File: src/rtl/control_sequencer_if.sv
// control_sequencer_if: strobe bundle between the hardwired
// control sequencer and the 32-bit datapath.
interface control_sequencer_if;
  logic        run;
  logic [31:0] ir;
  logic        mem_rdy;
  logic        PCout;
  logic        MARin;
  logic        IncPC;
  logic        PCin;
  logic        Read;
  logic        MDRin;
  logic        MDRout;
  logic        IRin;
  logic        Yin;
  logic        Zin;
  logic        Zlowout;
  logic        Zhighout;
  logic        HIin;
  logic        LOin;
  logic [15:0] reg_in;
  logic [15:0] reg_out;
  logic [3:0]  ALU_select;
  logic        instr_done;
  logic        halted;
  logic [1:0]  fault;

  modport master (
    input  run, ir, mem_rdy,
    output PCout, MARin, IncPC, PCin,
    output Read, MDRin, MDRout,
    output IRin, Yin, Zin,
    output Zlowout, Zhighout,
    output HIin, LOin,
    output reg_in, reg_out, ALU_select,
    output instr_done, halted, fault
  );

  modport slave (
    output run, ir, mem_rdy,
    input  PCout, MARin, IncPC, PCin,
    input  Read, MDRin, MDRout,
    input  IRin, Yin, Zin,
    input  Zlowout, Zhighout,
    input  HIin, LOin,
    input  reg_in, reg_out, ALU_select,
    input  instr_done, halted, fault
  );
endinterface

File: src/rtl/control_sequencer.sv
// control_sequencer: hardwired fetch / reg-reg execute sequencer.
// Strobes decode from the state register; T3+ also read the IR.
module control_sequencer #(
  parameter int unsigned MEM_TIMEOUT = 15
) (
  input logic                 clk,
  input logic                 clr,
  control_sequencer_if.master bus
);

  typedef enum logic [3:0] {
    S_IDLE, S_T0, S_T1, S_T2, S_T3,
    S_T4, S_T5, S_T6, S_HALT
  } state_t;

  state_t     state_q, state_d;
  logic [7:0] cnt_q, cnt_d;
  logic [1:0] fault_q, fault_d;

  logic [4:0] op;
  logic [3:0] ra, rb, rc;
  logic       is_alu, is_md, is_nop, is_hlt;
  logic       unused_ir;

  assign op = bus.ir[31:27];
  assign ra = bus.ir[26:23];
  assign rb = bus.ir[22:19];
  assign rc = bus.ir[18:15];
  assign unused_ir = ^bus.ir[14:0];

  assign is_alu = (op <= 5'd13);
  assign is_md  = (op == 5'd14) || (op == 5'd15);
  assign is_nop = (op == 5'd26);
  assign is_hlt = (op == 5'd31);

  // state, wait counter and sticky fault registers
  always_ff @(posedge clk or negedge clr) begin
    if (!clr) begin
      state_q <= S_IDLE;
      cnt_q   <= 8'd0;
      fault_q <= 2'b00;
    end else begin
      state_q <= state_d;
      cnt_q   <= cnt_d;
      fault_q <= fault_d;
    end
  end

  // next state, memory wait counting and fault capture
  always_comb begin
    state_d = state_q;
    cnt_d   = cnt_q;
    fault_d = fault_q;
    unique case (state_q)
      S_IDLE: if (bus.run) state_d = S_T0;
      S_T0:   state_d = S_T1;
      S_T1: begin
        if (bus.mem_rdy) begin
          state_d = S_T2;
          cnt_d   = 8'd0;
        end else begin
          cnt_d = cnt_q + 8'd1;
          if (cnt_d == 8'(MEM_TIMEOUT)) begin
            state_d = S_HALT;
            fault_d = 2'b10;
          end
        end
      end
      S_T2: state_d = S_T3;
      S_T3: begin
        unique case (1'b1)
          is_alu, is_md: state_d = S_T4;
          is_nop: state_d = bus.run ? S_T0 : S_IDLE;
          is_hlt: state_d = S_HALT;
          default: begin
            state_d = S_HALT;
            fault_d = 2'b01;
          end
        endcase
      end
      S_T4: state_d = S_T5;
      S_T5: begin
        if (is_md) state_d = S_T6;
        else state_d = bus.run ? S_T0 : S_IDLE;
      end
      S_T6:   state_d = bus.run ? S_T0 : S_IDLE;
      S_HALT: state_d = S_HALT;
      default: state_d = S_IDLE;
    endcase
  end

  // per-step strobes; everything idles low by default
  always_comb begin
    bus.PCout      = 1'b0;
    bus.MARin      = 1'b0;
    bus.IncPC      = 1'b0;
    bus.PCin       = 1'b0;
    bus.Read       = 1'b0;
    bus.MDRin      = 1'b0;
    bus.MDRout     = 1'b0;
    bus.IRin       = 1'b0;
    bus.Yin        = 1'b0;
    bus.Zin        = 1'b0;
    bus.Zlowout    = 1'b0;
    bus.Zhighout   = 1'b0;
    bus.HIin       = 1'b0;
    bus.LOin       = 1'b0;
    bus.reg_in     = 16'd0;
    bus.reg_out    = 16'd0;
    bus.ALU_select = 4'd0;
    bus.instr_done = 1'b0;
    bus.halted     = 1'b0;
    bus.fault      = fault_q;
    unique case (state_q)
      S_IDLE: ;
      S_T0: begin
        bus.PCout = 1'b1;
        bus.MARin = 1'b1;
        bus.IncPC = 1'b1;
        bus.Zin   = 1'b1;
      end
      S_T1: begin
        bus.Zlowout = 1'b1;
        bus.PCin    = 1'b1;
        bus.Read    = 1'b1;
        bus.MDRin   = 1'b1;
      end
      S_T2: begin
        bus.MDRout = 1'b1;
        bus.IRin   = 1'b1;
      end
      S_T3: begin
        if (is_alu || is_md) begin
          bus.reg_out = 16'd1 << rb;
          bus.Yin     = 1'b1;
        end
        if (is_nop) bus.instr_done = 1'b1;
      end
      S_T4: begin
        bus.reg_out    = 16'd1 << rc;
        bus.Zin        = 1'b1;
        bus.ALU_select = op[3:0];
      end
      S_T5: begin
        bus.Zlowout    = 1'b1;
        bus.ALU_select = op[3:0];
        if (is_md) begin
          bus.LOin = 1'b1;
        end else begin
          bus.reg_in     = 16'd1 << ra;
          bus.instr_done = 1'b1;
        end
      end
      S_T6: begin
        bus.Zhighout   = 1'b1;
        bus.HIin       = 1'b1;
        bus.instr_done = 1'b1;
        bus.ALU_select = op[3:0];
      end
      S_HALT: bus.halted = 1'b1;
      default: ;
    endcase
  end

endmodule
File: src/flat_wrapper.sv
// flat-port wrapper written by rule: the top's interface ports become plain ports
module control_sequencer_flat 
#(
  parameter int unsigned MEM_TIMEOUT = 15
)
  (clk, clr, bus_run, bus_ir, bus_mem_rdy, bus_PCout, bus_MARin, bus_IncPC, bus_PCin, bus_Read, bus_MDRin, bus_MDRout, bus_IRin, bus_Yin, bus_Zin, bus_Zlowout, bus_Zhighout, bus_HIin, bus_LOin, bus_reg_in, bus_reg_out, bus_ALU_select, bus_instr_done, bus_halted, bus_fault);
  control_sequencer_if bus_i ();
  input logic clk;
  input logic clr;
  input wire logic [$bits(bus_i.run)-1:0] bus_run;
  input wire logic [$bits(bus_i.ir)-1:0] bus_ir;
  input wire logic [$bits(bus_i.mem_rdy)-1:0] bus_mem_rdy;
  output wire logic [$bits(bus_i.PCout)-1:0] bus_PCout;
  output wire logic [$bits(bus_i.MARin)-1:0] bus_MARin;
  output wire logic [$bits(bus_i.IncPC)-1:0] bus_IncPC;
  output wire logic [$bits(bus_i.PCin)-1:0] bus_PCin;
  output wire logic [$bits(bus_i.Read)-1:0] bus_Read;
  output wire logic [$bits(bus_i.MDRin)-1:0] bus_MDRin;
  output wire logic [$bits(bus_i.MDRout)-1:0] bus_MDRout;
  output wire logic [$bits(bus_i.IRin)-1:0] bus_IRin;
  output wire logic [$bits(bus_i.Yin)-1:0] bus_Yin;
  output wire logic [$bits(bus_i.Zin)-1:0] bus_Zin;
  output wire logic [$bits(bus_i.Zlowout)-1:0] bus_Zlowout;
  output wire logic [$bits(bus_i.Zhighout)-1:0] bus_Zhighout;
  output wire logic [$bits(bus_i.HIin)-1:0] bus_HIin;
  output wire logic [$bits(bus_i.LOin)-1:0] bus_LOin;
  output wire logic [$bits(bus_i.reg_in)-1:0] bus_reg_in;
  output wire logic [$bits(bus_i.reg_out)-1:0] bus_reg_out;
  output wire logic [$bits(bus_i.ALU_select)-1:0] bus_ALU_select;
  output wire logic [$bits(bus_i.instr_done)-1:0] bus_instr_done;
  output wire logic [$bits(bus_i.halted)-1:0] bus_halted;
  output wire logic [$bits(bus_i.fault)-1:0] bus_fault;
  assign bus_i.run = bus_run;
  assign bus_i.ir = bus_ir;
  assign bus_i.mem_rdy = bus_mem_rdy;
  assign bus_PCout = bus_i.PCout;
  assign bus_MARin = bus_i.MARin;
  assign bus_IncPC = bus_i.IncPC;
  assign bus_PCin = bus_i.PCin;
  assign bus_Read = bus_i.Read;
  assign bus_MDRin = bus_i.MDRin;
  assign bus_MDRout = bus_i.MDRout;
  assign bus_IRin = bus_i.IRin;
  assign bus_Yin = bus_i.Yin;
  assign bus_Zin = bus_i.Zin;
  assign bus_Zlowout = bus_i.Zlowout;
  assign bus_Zhighout = bus_i.Zhighout;
  assign bus_HIin = bus_i.HIin;
  assign bus_LOin = bus_i.LOin;
  assign bus_reg_in = bus_i.reg_in;
  assign bus_reg_out = bus_i.reg_out;
  assign bus_ALU_select = bus_i.ALU_select;
  assign bus_instr_done = bus_i.instr_done;
  assign bus_halted = bus_i.halted;
  assign bus_fault = bus_i.fault;
  control_sequencer #(.MEM_TIMEOUT(MEM_TIMEOUT)) u_core (.clk(clk), .clr(clr), .bus(bus_i));
endmodule
File: config.mk
export PLATFORM = ihp-sg13g2
export DESIGN_NAME = control_sequencer_flat
export DESIGN_NICKNAME = d
export VERILOG_FILES = /design/src/rtl/control_sequencer_if.sv /design/src/rtl/control_sequencer.sv /design/src/flat_wrapper.sv
export SDC_FILE = /design/constraint.sdc
export NUM_CORES = 1
export LEC_CHECK = 0
export ABC_AREA = 1
export BUFFER_PORTS_ARGS = -buffer_cell sg13g2_buf_2
export CAP_MARGIN = 10
export CORE_UTILIZATION = 42
export CTS_CLUSTER_SIZE = 6
export DETAILED_ROUTE_END_ITERATION = 10
export GPL_TIMING_DRIVEN = 0
export PLACE_DENSITY = 0.85
export REMOVE_ABC_BUFFERS = 1
export SLEW_MARGIN = 30
export SYNTH_ARGS = -nofsm -noshare
export SYNTH_HDL_FRONTEND = slang
export SYNTH_SLANG_ARGS = --single-unit
File: constraint.sdc
create_clock -name clk -period 1 [get_ports clk]
set_clock_uncertainty 0.1 [all_clocks]
set_input_delay 0.2 -clock clk [delete_from_list [all_inputs] [get_ports clk]]
set_output_delay 0.2 -clock clk [all_outputs]
set_load 0.01 [all_outputs]
==> results of run 1 <==
-- kinds of logic (layout without fill, tap and decap cells) --
logic type      after synthesis  count (layout)  share of synthesized area, %
flops                        14              14                          28.5
buf+inv                      49             196                          12.2
simple gates                118             118                          48.1
compound gates               29              29                          11.2
-- registers in the layout, indices dropped and copies added (netlist names) --
register and cells:
u_core.state_q 4, u_core.cnt_q 8, u_core.bus.fault 2
-- layer usage --
layer   vias up  GRT usage [%]  share of wire [%]
Metal5        -              0                  0
Metal3      188           13.7                 39
Metal1     1029              -                  -
Metal2     1133           29.9                 48
Metal4        0          0.746                 13
-- synthesized netlist by cell type --
library cell,instances,area share (%)
a21oi_1,7,2.6
nand2b_2,1,0.60
nor2_2,6,2.7
nand4_1,20,9.0
and2_1,1,0.38
nand2b_1,1,0.38
dfrbpq_1,14,29
nor2b_2,2,1.1
a21oi_2,1,0.60
nand3_1,13,4.9
buf_1,13,3.9
nor3_1,8,3.0
nor2_1,13,3.9
nor3_2,2,1.4
inv_1,34,7.7
nor4_1,18,8.1
nor2b_1,5,1.9
nand3b_1,3,1.6
o21ai_1,21,7.9
inv_2,2,0.60
or3_1,1,0.53
nand2_2,9,4.1
nand2_1,15,4.5
-- area by class of cell --
| type | count | area share [%] |
|---|---|---|
| multi-input combinational | 147 | 41.3 |
| inverter | 36 | 5.49 |
| sequential | 14 | 16.9 |
| clock buffer | 3 | 1.05 |
| timing repair buffer | 157 | 35.3 |
-- placed cells by master, fill, tap and decap left out, types with 6 or more instances in the layout --
cell type,n
nor2_2,9
buf_8,9
nand2_1,9
nand4_1,20
inv_1,25
buf_1,63
nor3_2,8
dfrbpq_1,8
nor4_2,17
nor2_1,10
nand3_1,13
buf_4,6
a21oi_1,6
nand2_2,15
inv_2,8
dfrbpq_2,6
buf_2,82
o21ai_1,21
-- power groups by stage --
stage               registers [W]  logic [W]  clock network [W]
floorplan                 0.00116   0.000597                  0
global placement          0.00118   0.000958                  0
detailed placement        0.00118   0.000997                  0
CTS                       0.00118    0.00148           0.000227
global route              0.00122    0.00211           0.000271
finish                    0.00121    0.00199           0.000256
-- worst register-to-register path, stage delays in order, from the launching register on --
cell and delay (ps):
dfrbpq_2 230, inv_4 40, nor3_2 110, inv_2 50, nor2_2 60, buf_1 80, buf_2 70, buf_2 70
buf_1 60, buf_1 70, buf_1 70, buf_1 80, buf_1 80, buf_1 70, buf_1 70, buf_2 80
or3_1 70
-- through the flow --
step | setup slack, ps | hold slack, ps
2_1_floorplan | -154 | 178
3_3_place_gp | -306 | 183
3_5_place_dp | -342 | 184
5_1_grt | -664 | 218
4_1_cts | -467 | 176
6_report | -612 | 207
-- how the worst min path moves through the flow --
| stage | start | end | slack, ps | depth (start not counted) |
|---|---|---|---|---|
| floorplan | u_core.cnt_q[7] | u_core.cnt_q[7] | 180 | 2 |
| global placement | u_core.bus.fault[1] | u_core.bus.fault[1] | 180 | 2 |
| detailed placement | u_core.bus.fault[1] | u_core.bus.fault[1] | 180 | 2 |
| CTS | bus_mem_rdy | u_core.cnt_q[0] | 180 | 4 |
| global route | bus_ir[31] | u_core.bus.fault[0] | 220 | 5 |
| finish | bus_ir[31] | u_core.bus.fault[0] | 210 | 5 |
-- timing repair --
item	CTS	global route
gates cloned	0	0
pin swaps	19	29
gates resized for setup	53	26
hold buffers	0	0
setup endpoints to repair	65	66
setup buffers	84	17
==> results.toml, run 1 <==
[power]
ir_worst_vdd_uv = 6910
seqPwrFrac_pct = 34.9
switching_share_pct = 39.1
combPwrFrac_pct = 57.7
power.density_nw_per_um2 = 838
p_int_w = 0.00211
p_leak_nw = 122
p_total_w = 0.00346
switching_power_w = 0.00135
clock_power_share_pct = 7.4

[detailed_routing]
wl_metal3_mm = 4.14
drt-initial-drc-count = 350
drc = 0
via_per_inst = 6.58
routed_wl_mm = 10.5
drtPass1Iterations = 4
wl_metal4_mm = 1.37
wl_metal2_mm = 5.01
wl_per_cell_um = 29.5
vias = 2350
ant_nets = 0

[status]
violations = "setup timing"
status = "finished, violations left"

[setup_path]
r2r_end = "u_core.state_q[2]"
critPathCaptureType = "output port"
cp-endpoint = "bus_halted"
critPathRequiredTime_ps = 700
cp.depth = 10
crit_path_top_delay_cell = "dfrbpq_2"
critPathMostFrequentCell = "buf_1"
crit_family = "buffers and inverters"
slowest_delay_ps = 240
crit_chain = "inv_2 -> buf_1 -> buf_1 -> buf_1 -> buf_1 -> buf_1 -> buf_1 -> buf_1 -> nor3_1 -> buf_2"
reg2reg_depth = 16
worst-setup-path-type = "reg2out"
startpoint = "u_core.state_q[3]"
crit_buf_inv = 9
critPathArrivalTime_ps = 1310
worst-r2r-setup-slack_ps = -550
startpoint_type = "register"
worstPathMaxFanout = 4
rr_startpoint = "u_core.state_q[0]"

[floorplanning]
tap_cells = 0
rows = 19
die_h_um = 111
start_util_pct = 44.5
core-area_um2 = 5410
io-pin-count = 90
die-area_um2 = 12300
die_w_um = 111

[grt]
track_usage_pct = 10.5
antenna_found_initial = 0
grt_pass1_vias = 2085
grt_max_degree = 9
gr-total-overflow = 0
grt_pass1_wl_mm = 14.5

[sta]
drv_fanout = 0
relSlewSlack_pct = 88.2
drv_slew = 0
post-route-period-util_pct = 161
final_hold_viol_count = 0
grt_setup_unrepaired = "yes"
setup_slack_ps = -612
worst_slew_pin_slew_ps = 296
setup_viol = 66
fmaxAchievable_mhz = 620
setup_tns_ps = -27440
period_minus_slack_ps = 1610

[run]
cap_violations = 0

[layout]
stdcell_area_um2 = 4130
fin_util_pct = 76.3
seq_area_um2 = 697
drive_above_1_share_pct = 47.9
multi_input_area_um2 = 1710
n_antenna_cell = 0
area_growth_syn_to_layout_pct = 71.6
fin_nets = 395
final_cell_count_no_fill = 357
fill_cells = 206

[min_path]
min_path_type = "in2reg"

[placed_design]
placedCellCount = 280
io_buffer_count = 74
dp_hpwl_mm = 5.54
gp_congestion = 0.571
placed_area_um2 = 3050

[synth]
ys_ff_latch = 14
yosysWarnings = 1
seq_area_frac_synth_pct = 28.5
ys_types = 23
synthCells = 210
syn_area_um2 = 2410
syn_area_per_cell_um2 = 11.5

[clock_network]
cts_buffers = 3
numClockSinks = 14
path_clk_slew_ps = 60
cts_tree = "built"
cts-root-buf = "buf_4"
cts.htree.levels = 1
cts_buffer_depth = 2
clk_latency_ps = 180
Note: power is estimated with default switching activity, not from simulation.
==> inputs of run 2 (changes only) <==
CORE_UTILIZATION = 43   (was 42)
CTS_BUF_LIST = sg13g2_buf_8   (was unset)
PLACE_DENSITY = 0.87   (was 0.85)
==> results.toml, run 2 (synthesized netlist as in run 1, its figures left out) <==
[grt]
grt_pass1_vias = 2146
antenna_found_initial = 0
grt_pass1_wl_mm = 14.7
track_usage_pct = 10.7
grt_max_degree = 9
gr-total-overflow = 0

[clock_network]
cts-root-buf = "buf_8"
numClockSinks = 14
clk_latency_ps = 130
cts_tree = "built"
cts_buffers = 3
cts.htree.levels = 1
path_clk_slew_ps = 30
cts_buffer_depth = 2

[sta]
final_hold_viol_count = 0
relSlewSlack_pct = 89.3
drv_slew = 0
fmaxAchievable_mhz = 643
setup_viol = 66
fin_hold_ws_ps = 196
setup_slack_ps = -554
drv_fanout = 0
period_minus_slack_ps = 1550
post-route-period-util_pct = 155
worst_slew_pin_slew_ps = 267
grt_setup_unrepaired = "yes"

[layout]
fin_nets = 378
n_antenna_cell = 0
area_growth_syn_to_layout_pct = 68.1
largest_reg_flops = 8
regMostFlops = "u_core.cnt_q"
drive_above_1_share_pct = 48.2
final_cell_count_no_fill = 340
final_cell_mix = "buf_2, buf_1, inv_1, o21ai_1, nand4_1"
final_common_cell = "buf_2"
fill_cells = 219

[setup_path]
startpoint_type = "register"
worst-setup-path-type = "reg2out"
worstPathMaxFanout = 8
critPathCaptureType = "output port"
critPathArrivalTime_ps = 1250
critPathRequiredTime_ps = 700

[detailed_routing]
wl_per_cell_um = 30.5
drc = 0
via_per_inst = 6.64
wl_metal3_mm = 3.86
ant_nets = 0
routed_wl_mm = 10.4
drt-initial-drc-count = 257
vias = 2256
wl_metal4_mm = 1.47
drtPass1Iterations = 5
top_layer_used = "Metal5"
wl_metal2_mm = 5.04

[floorplanning]
core-area_um2 = 5340
io-pin-count = 90
die_h_um = 110
rows = 19
tap_cells = 0
die-area_um2 = 12100
die_w_um = 110
start_util_pct = 45.0

[placed_design]
placedCellCount = 280
place_ws_ps = -370
dp_hpwl_mm = 5.68
gp_congestion = 0.570
io_buffer_count = 74

[status]
status = "finished, violations left"
violations = "setup timing"

[run]
cap_violations = 0

[power]
ir_worst_vdd_uv = 6160
power.density_nw_per_um2 = 859
p_total_w = 0.00347
p_leak_nw = 120

[min_path]
min_path_type = "reg2reg"
==> run 2: final cells by class <==
type	instances	area, um2	share of cell area [%]
Clock buffer	3	70.8	1.75
Timing Repair Buffer	140	1340	33.2
Sequential cell	14	693	17.1
Multi-Input combinational cell	147	1700	42.1
Inverter	36	236	5.83
==> run 2: per-layer routing <==
metal,up-vias,GRT usage [%]
Metal1,994,-
Metal2,1060,29.9
Metal3,200,13.4
Metal4,2,1.96
Metal5,-,0
==> run 2: timing repair <==
item,4_1_cts,5_1_grt
setup buffers,54,21
hold buffers,0,0
endpoints found under the hold margin,0,0
resized for setup,37,36
pin swaps,13,23
cloned,0,0
endpoints found under the setup margin,63,66
==> run 2: path summary, 6_finish.rpt <==
kind                                          start                   to  slack [ps]  depth (start not counted)
max in group asynchronous                       clr      u_core.cnt_q[3]         350                          2
worst max register to register    u_core.state_q[0]    u_core.state_q[2]        -500                         15
worst min-delay path            u_core.bus.fault[1]  u_core.bus.fault[1]         200                          2
worst max-delay path              u_core.state_q[0]      bus_reg_out[11]        -550                         10
worst min register to register  u_core.bus.fault[1]  u_core.bus.fault[1]         200                          2
min in group asynchronous                       clr    u_core.state_q[2]         380                          2
==> run 2: metrics by stage <==
step | area, um2 | utilization, % | TNS [ps]
final | 4040 | 75.7 | -23210
after global routing | 4040 | 75.7 | -26510
after CTS | 3790 | 70.9 | -16790
after detailed placement | 3050 | 57.0 | -12140
after global placement | 2980 | 55.8 | -10560
after floorplan | 2310 | - | -5120
==> run 2: worst max-delay path, stage by stage, from the launching register on <==
cell and delay (ps):
dfrbpq_2 210, inv_4 40, nor3_2 110, inv_2 60, nor2_2 80, buf_1 100, inv_2 40, nor2b_2 140
nand4_1 140, o21ai_1 80, buf_2 120
==> run 2: report_power, final <==
part,switching [W],internal [W]
clock,0.000143,0.000222
sequential,0.000155,0.00106
combinational,0.00101,0.000876
==> inputs of run 3 (changes only) <==
--- a/config.mk
+++ b/config.mk
@@ -12,3 +12,3 @@
 export CTS_BUF_LIST = sg13g2_buf_8
-export CTS_CLUSTER_SIZE = 6
+export CTS_CLUSTER_SIZE = 8
 export DETAILED_ROUTE_END_ITERATION = 10
==> constraint.sdc (replaced) <==
create_clock -name clk -period 1 [get_ports clk]
set_clock_uncertainty 0.1 [all_clocks]
set_input_delay 0.05 -clock clk [delete_from_list [all_inputs] [get_ports clk]]
set_output_delay 0.05 -clock clk [all_outputs]
set_load 0.1 [all_outputs]
==> results.toml, run 3 (synthesized netlist as in run 1, its figures left out) <==
[status]
status = "finished, violations left"
violations = "setup timing"

[grt]
grt_max_degree = 9
antenna_found_initial = 0
track_usage_pct = 12.9
gr-total-overflow = 0
grt_pass1_vias = 2245
grt_pass1_wl_mm = 17.0

[floorplanning]
io-pin-count = 90
die_w_um = 110
start_util_pct = 45.0
die-area_um2 = 12100
rows = 19
tap_cells = 0
core-area_um2 = 5340
die_h_um = 110

[layout]
fin_nets = 379
stdcell_area_um2 = 4890
area_growth_syn_to_layout_pct = 103
fill_cells = 124
n_antenna_cell = 0
regMostFlops = "u_core.cnt_q"
seq_area_um2 = 693
largest_reg_flops = 8
final_cell_mix = "buf_8, buf_1, buf_2, inv_1, o21ai_1"
multi_input_area_um2 = 1680
final_cell_count_no_fill = 341
final_common_cell = "buf_8"
drive_above_1_share_pct = 49.0

[power]
ir_worst_vdd_uv = 11300
p_leak_nw = 106
p_total_w = 0.00503
power.density_nw_per_um2 = 1030

[clock_network]
cts_buffers = 3
clk_latency_ps = 130
path_clk_slew_ps = 30
numClockSinks = 14
cts-root-buf = "buf_8"
cts_tree = "built"
cts.htree.levels = 1
cts_buffer_depth = 2

[placed_design]
io_buffer_count = 74
placed_area_um2 = 3050
placedCellCount = 280
dp_hpwl_mm = 5.68
gp_congestion = 0.570

[sta]
drv_fanout = 0
worst_slew_pin_slew_ps = 315
period_minus_slack_ps = 1710
grt_setup_unrepaired = "yes"
setup_slack_ps = -707
post-route-period-util_pct = 171
drv_slew = 0
setup_viol = 65
final_hold_viol_count = 0
fmaxAchievable_mhz = 586
relSlewSlack_pct = 87.4

[detailed_routing]
drtPass1Iterations = 4
drt-initial-drc-count = 347
routed_wl_mm = 13.9
wl_per_cell_um = 40.9
drc = 0
via_per_inst = 7.47
ant_nets = 0
vias = 2547

[setup_path]
critPathCaptureType = "output port"
worstPathMaxFanout = 4
critPathRequiredTime_ps = 850
worst-setup-path-type = "reg2out"
critPathArrivalTime_ps = 1560
startpoint_type = "register"

[run]
cap_violations = 0

[min_path]
min_path_type = "in2reg"
-- run 3: power by group --
| part | internal, W | switching (W) |
|---|---|---|
| clock | 0.000222 | 0.000153 |
| sequential | 0.00106 | 0.000169 |
| combinational | 0.00127 | 0.00215 |
| total | 0.00256 | 0.00247 |
-- run 3: path summary, 6_finish.rpt --
kind	to	slack, ps	cells after the start	start
worst max-delay path	bus_reg_out[10]	-710	10	u_core.state_q[0]
worst min-delay path	u_core.bus.fault[1]	150	4	bus_mem_rdy
max in group asynchronous	u_core.cnt_q[2]	500	2	clr
worst max register to register	u_core.state_q[0]	-510	9	u_core.cnt_q[1]
min in group asynchronous	u_core.state_q[1]	260	2	clr
worst min register to register	u_core.cnt_q[7]	230	2	u_core.cnt_q[7]
-- run 3: area by class of cell --
class | instances | area share [%]
Multi-Input combinational cell | 147 | 34.3
Sequential cell | 14 | 14.2
Timing Repair Buffer | 141 | 45.2
Clock buffer | 3 | 1.45
Inverter | 36 | 4.86
-- run 3: repair_timing --
action                     in CTS  in global routing
setup buffers                  48                 24
pin swaps                      16                 29
setup endpoints to repair      63                 66
hold buffers                    0                  0
resized for setup             153                 27
-- run 3: routing by layer --
| layer | routed length [um] | track usage (%) |
|---|---|---|
| Metal4 | 2690 | 4.28 |
| Metal3 | 4870 | 15.1 |
| Metal2 | 6290 | 35.6 |
| Metal5 | 77 | 0 |
-- run 3: through the flow --
step / utilization [%] / hold slack [ps] / worst slack (ps) / TNS, ps
6_report: 91.5 / 148 / -707 / -26510
5_1_grt: 91.5 / 150 / -779 / -29760
4_1_cts: 85.5 / 82.4 / -347 / -12540
3_5_place_dp: 57.0 / 189 / -352 / -11440
3_3_place_gp: 55.8 / 182 / -290 / -9880
2_1_floorplan: - / 47.0 / -1870 / -58800
-- run 3: worst max-delay path: stages, from the launching register on --
cell and delay (ps):
dfrbpq_2 220, buf_1 100, nor2_2 70, inv_2 40, nor2_2 80, nand2_2 100
buf_1 100, nor2_2 100, nand3_1 180, o21ai_1 260, buf_8 170
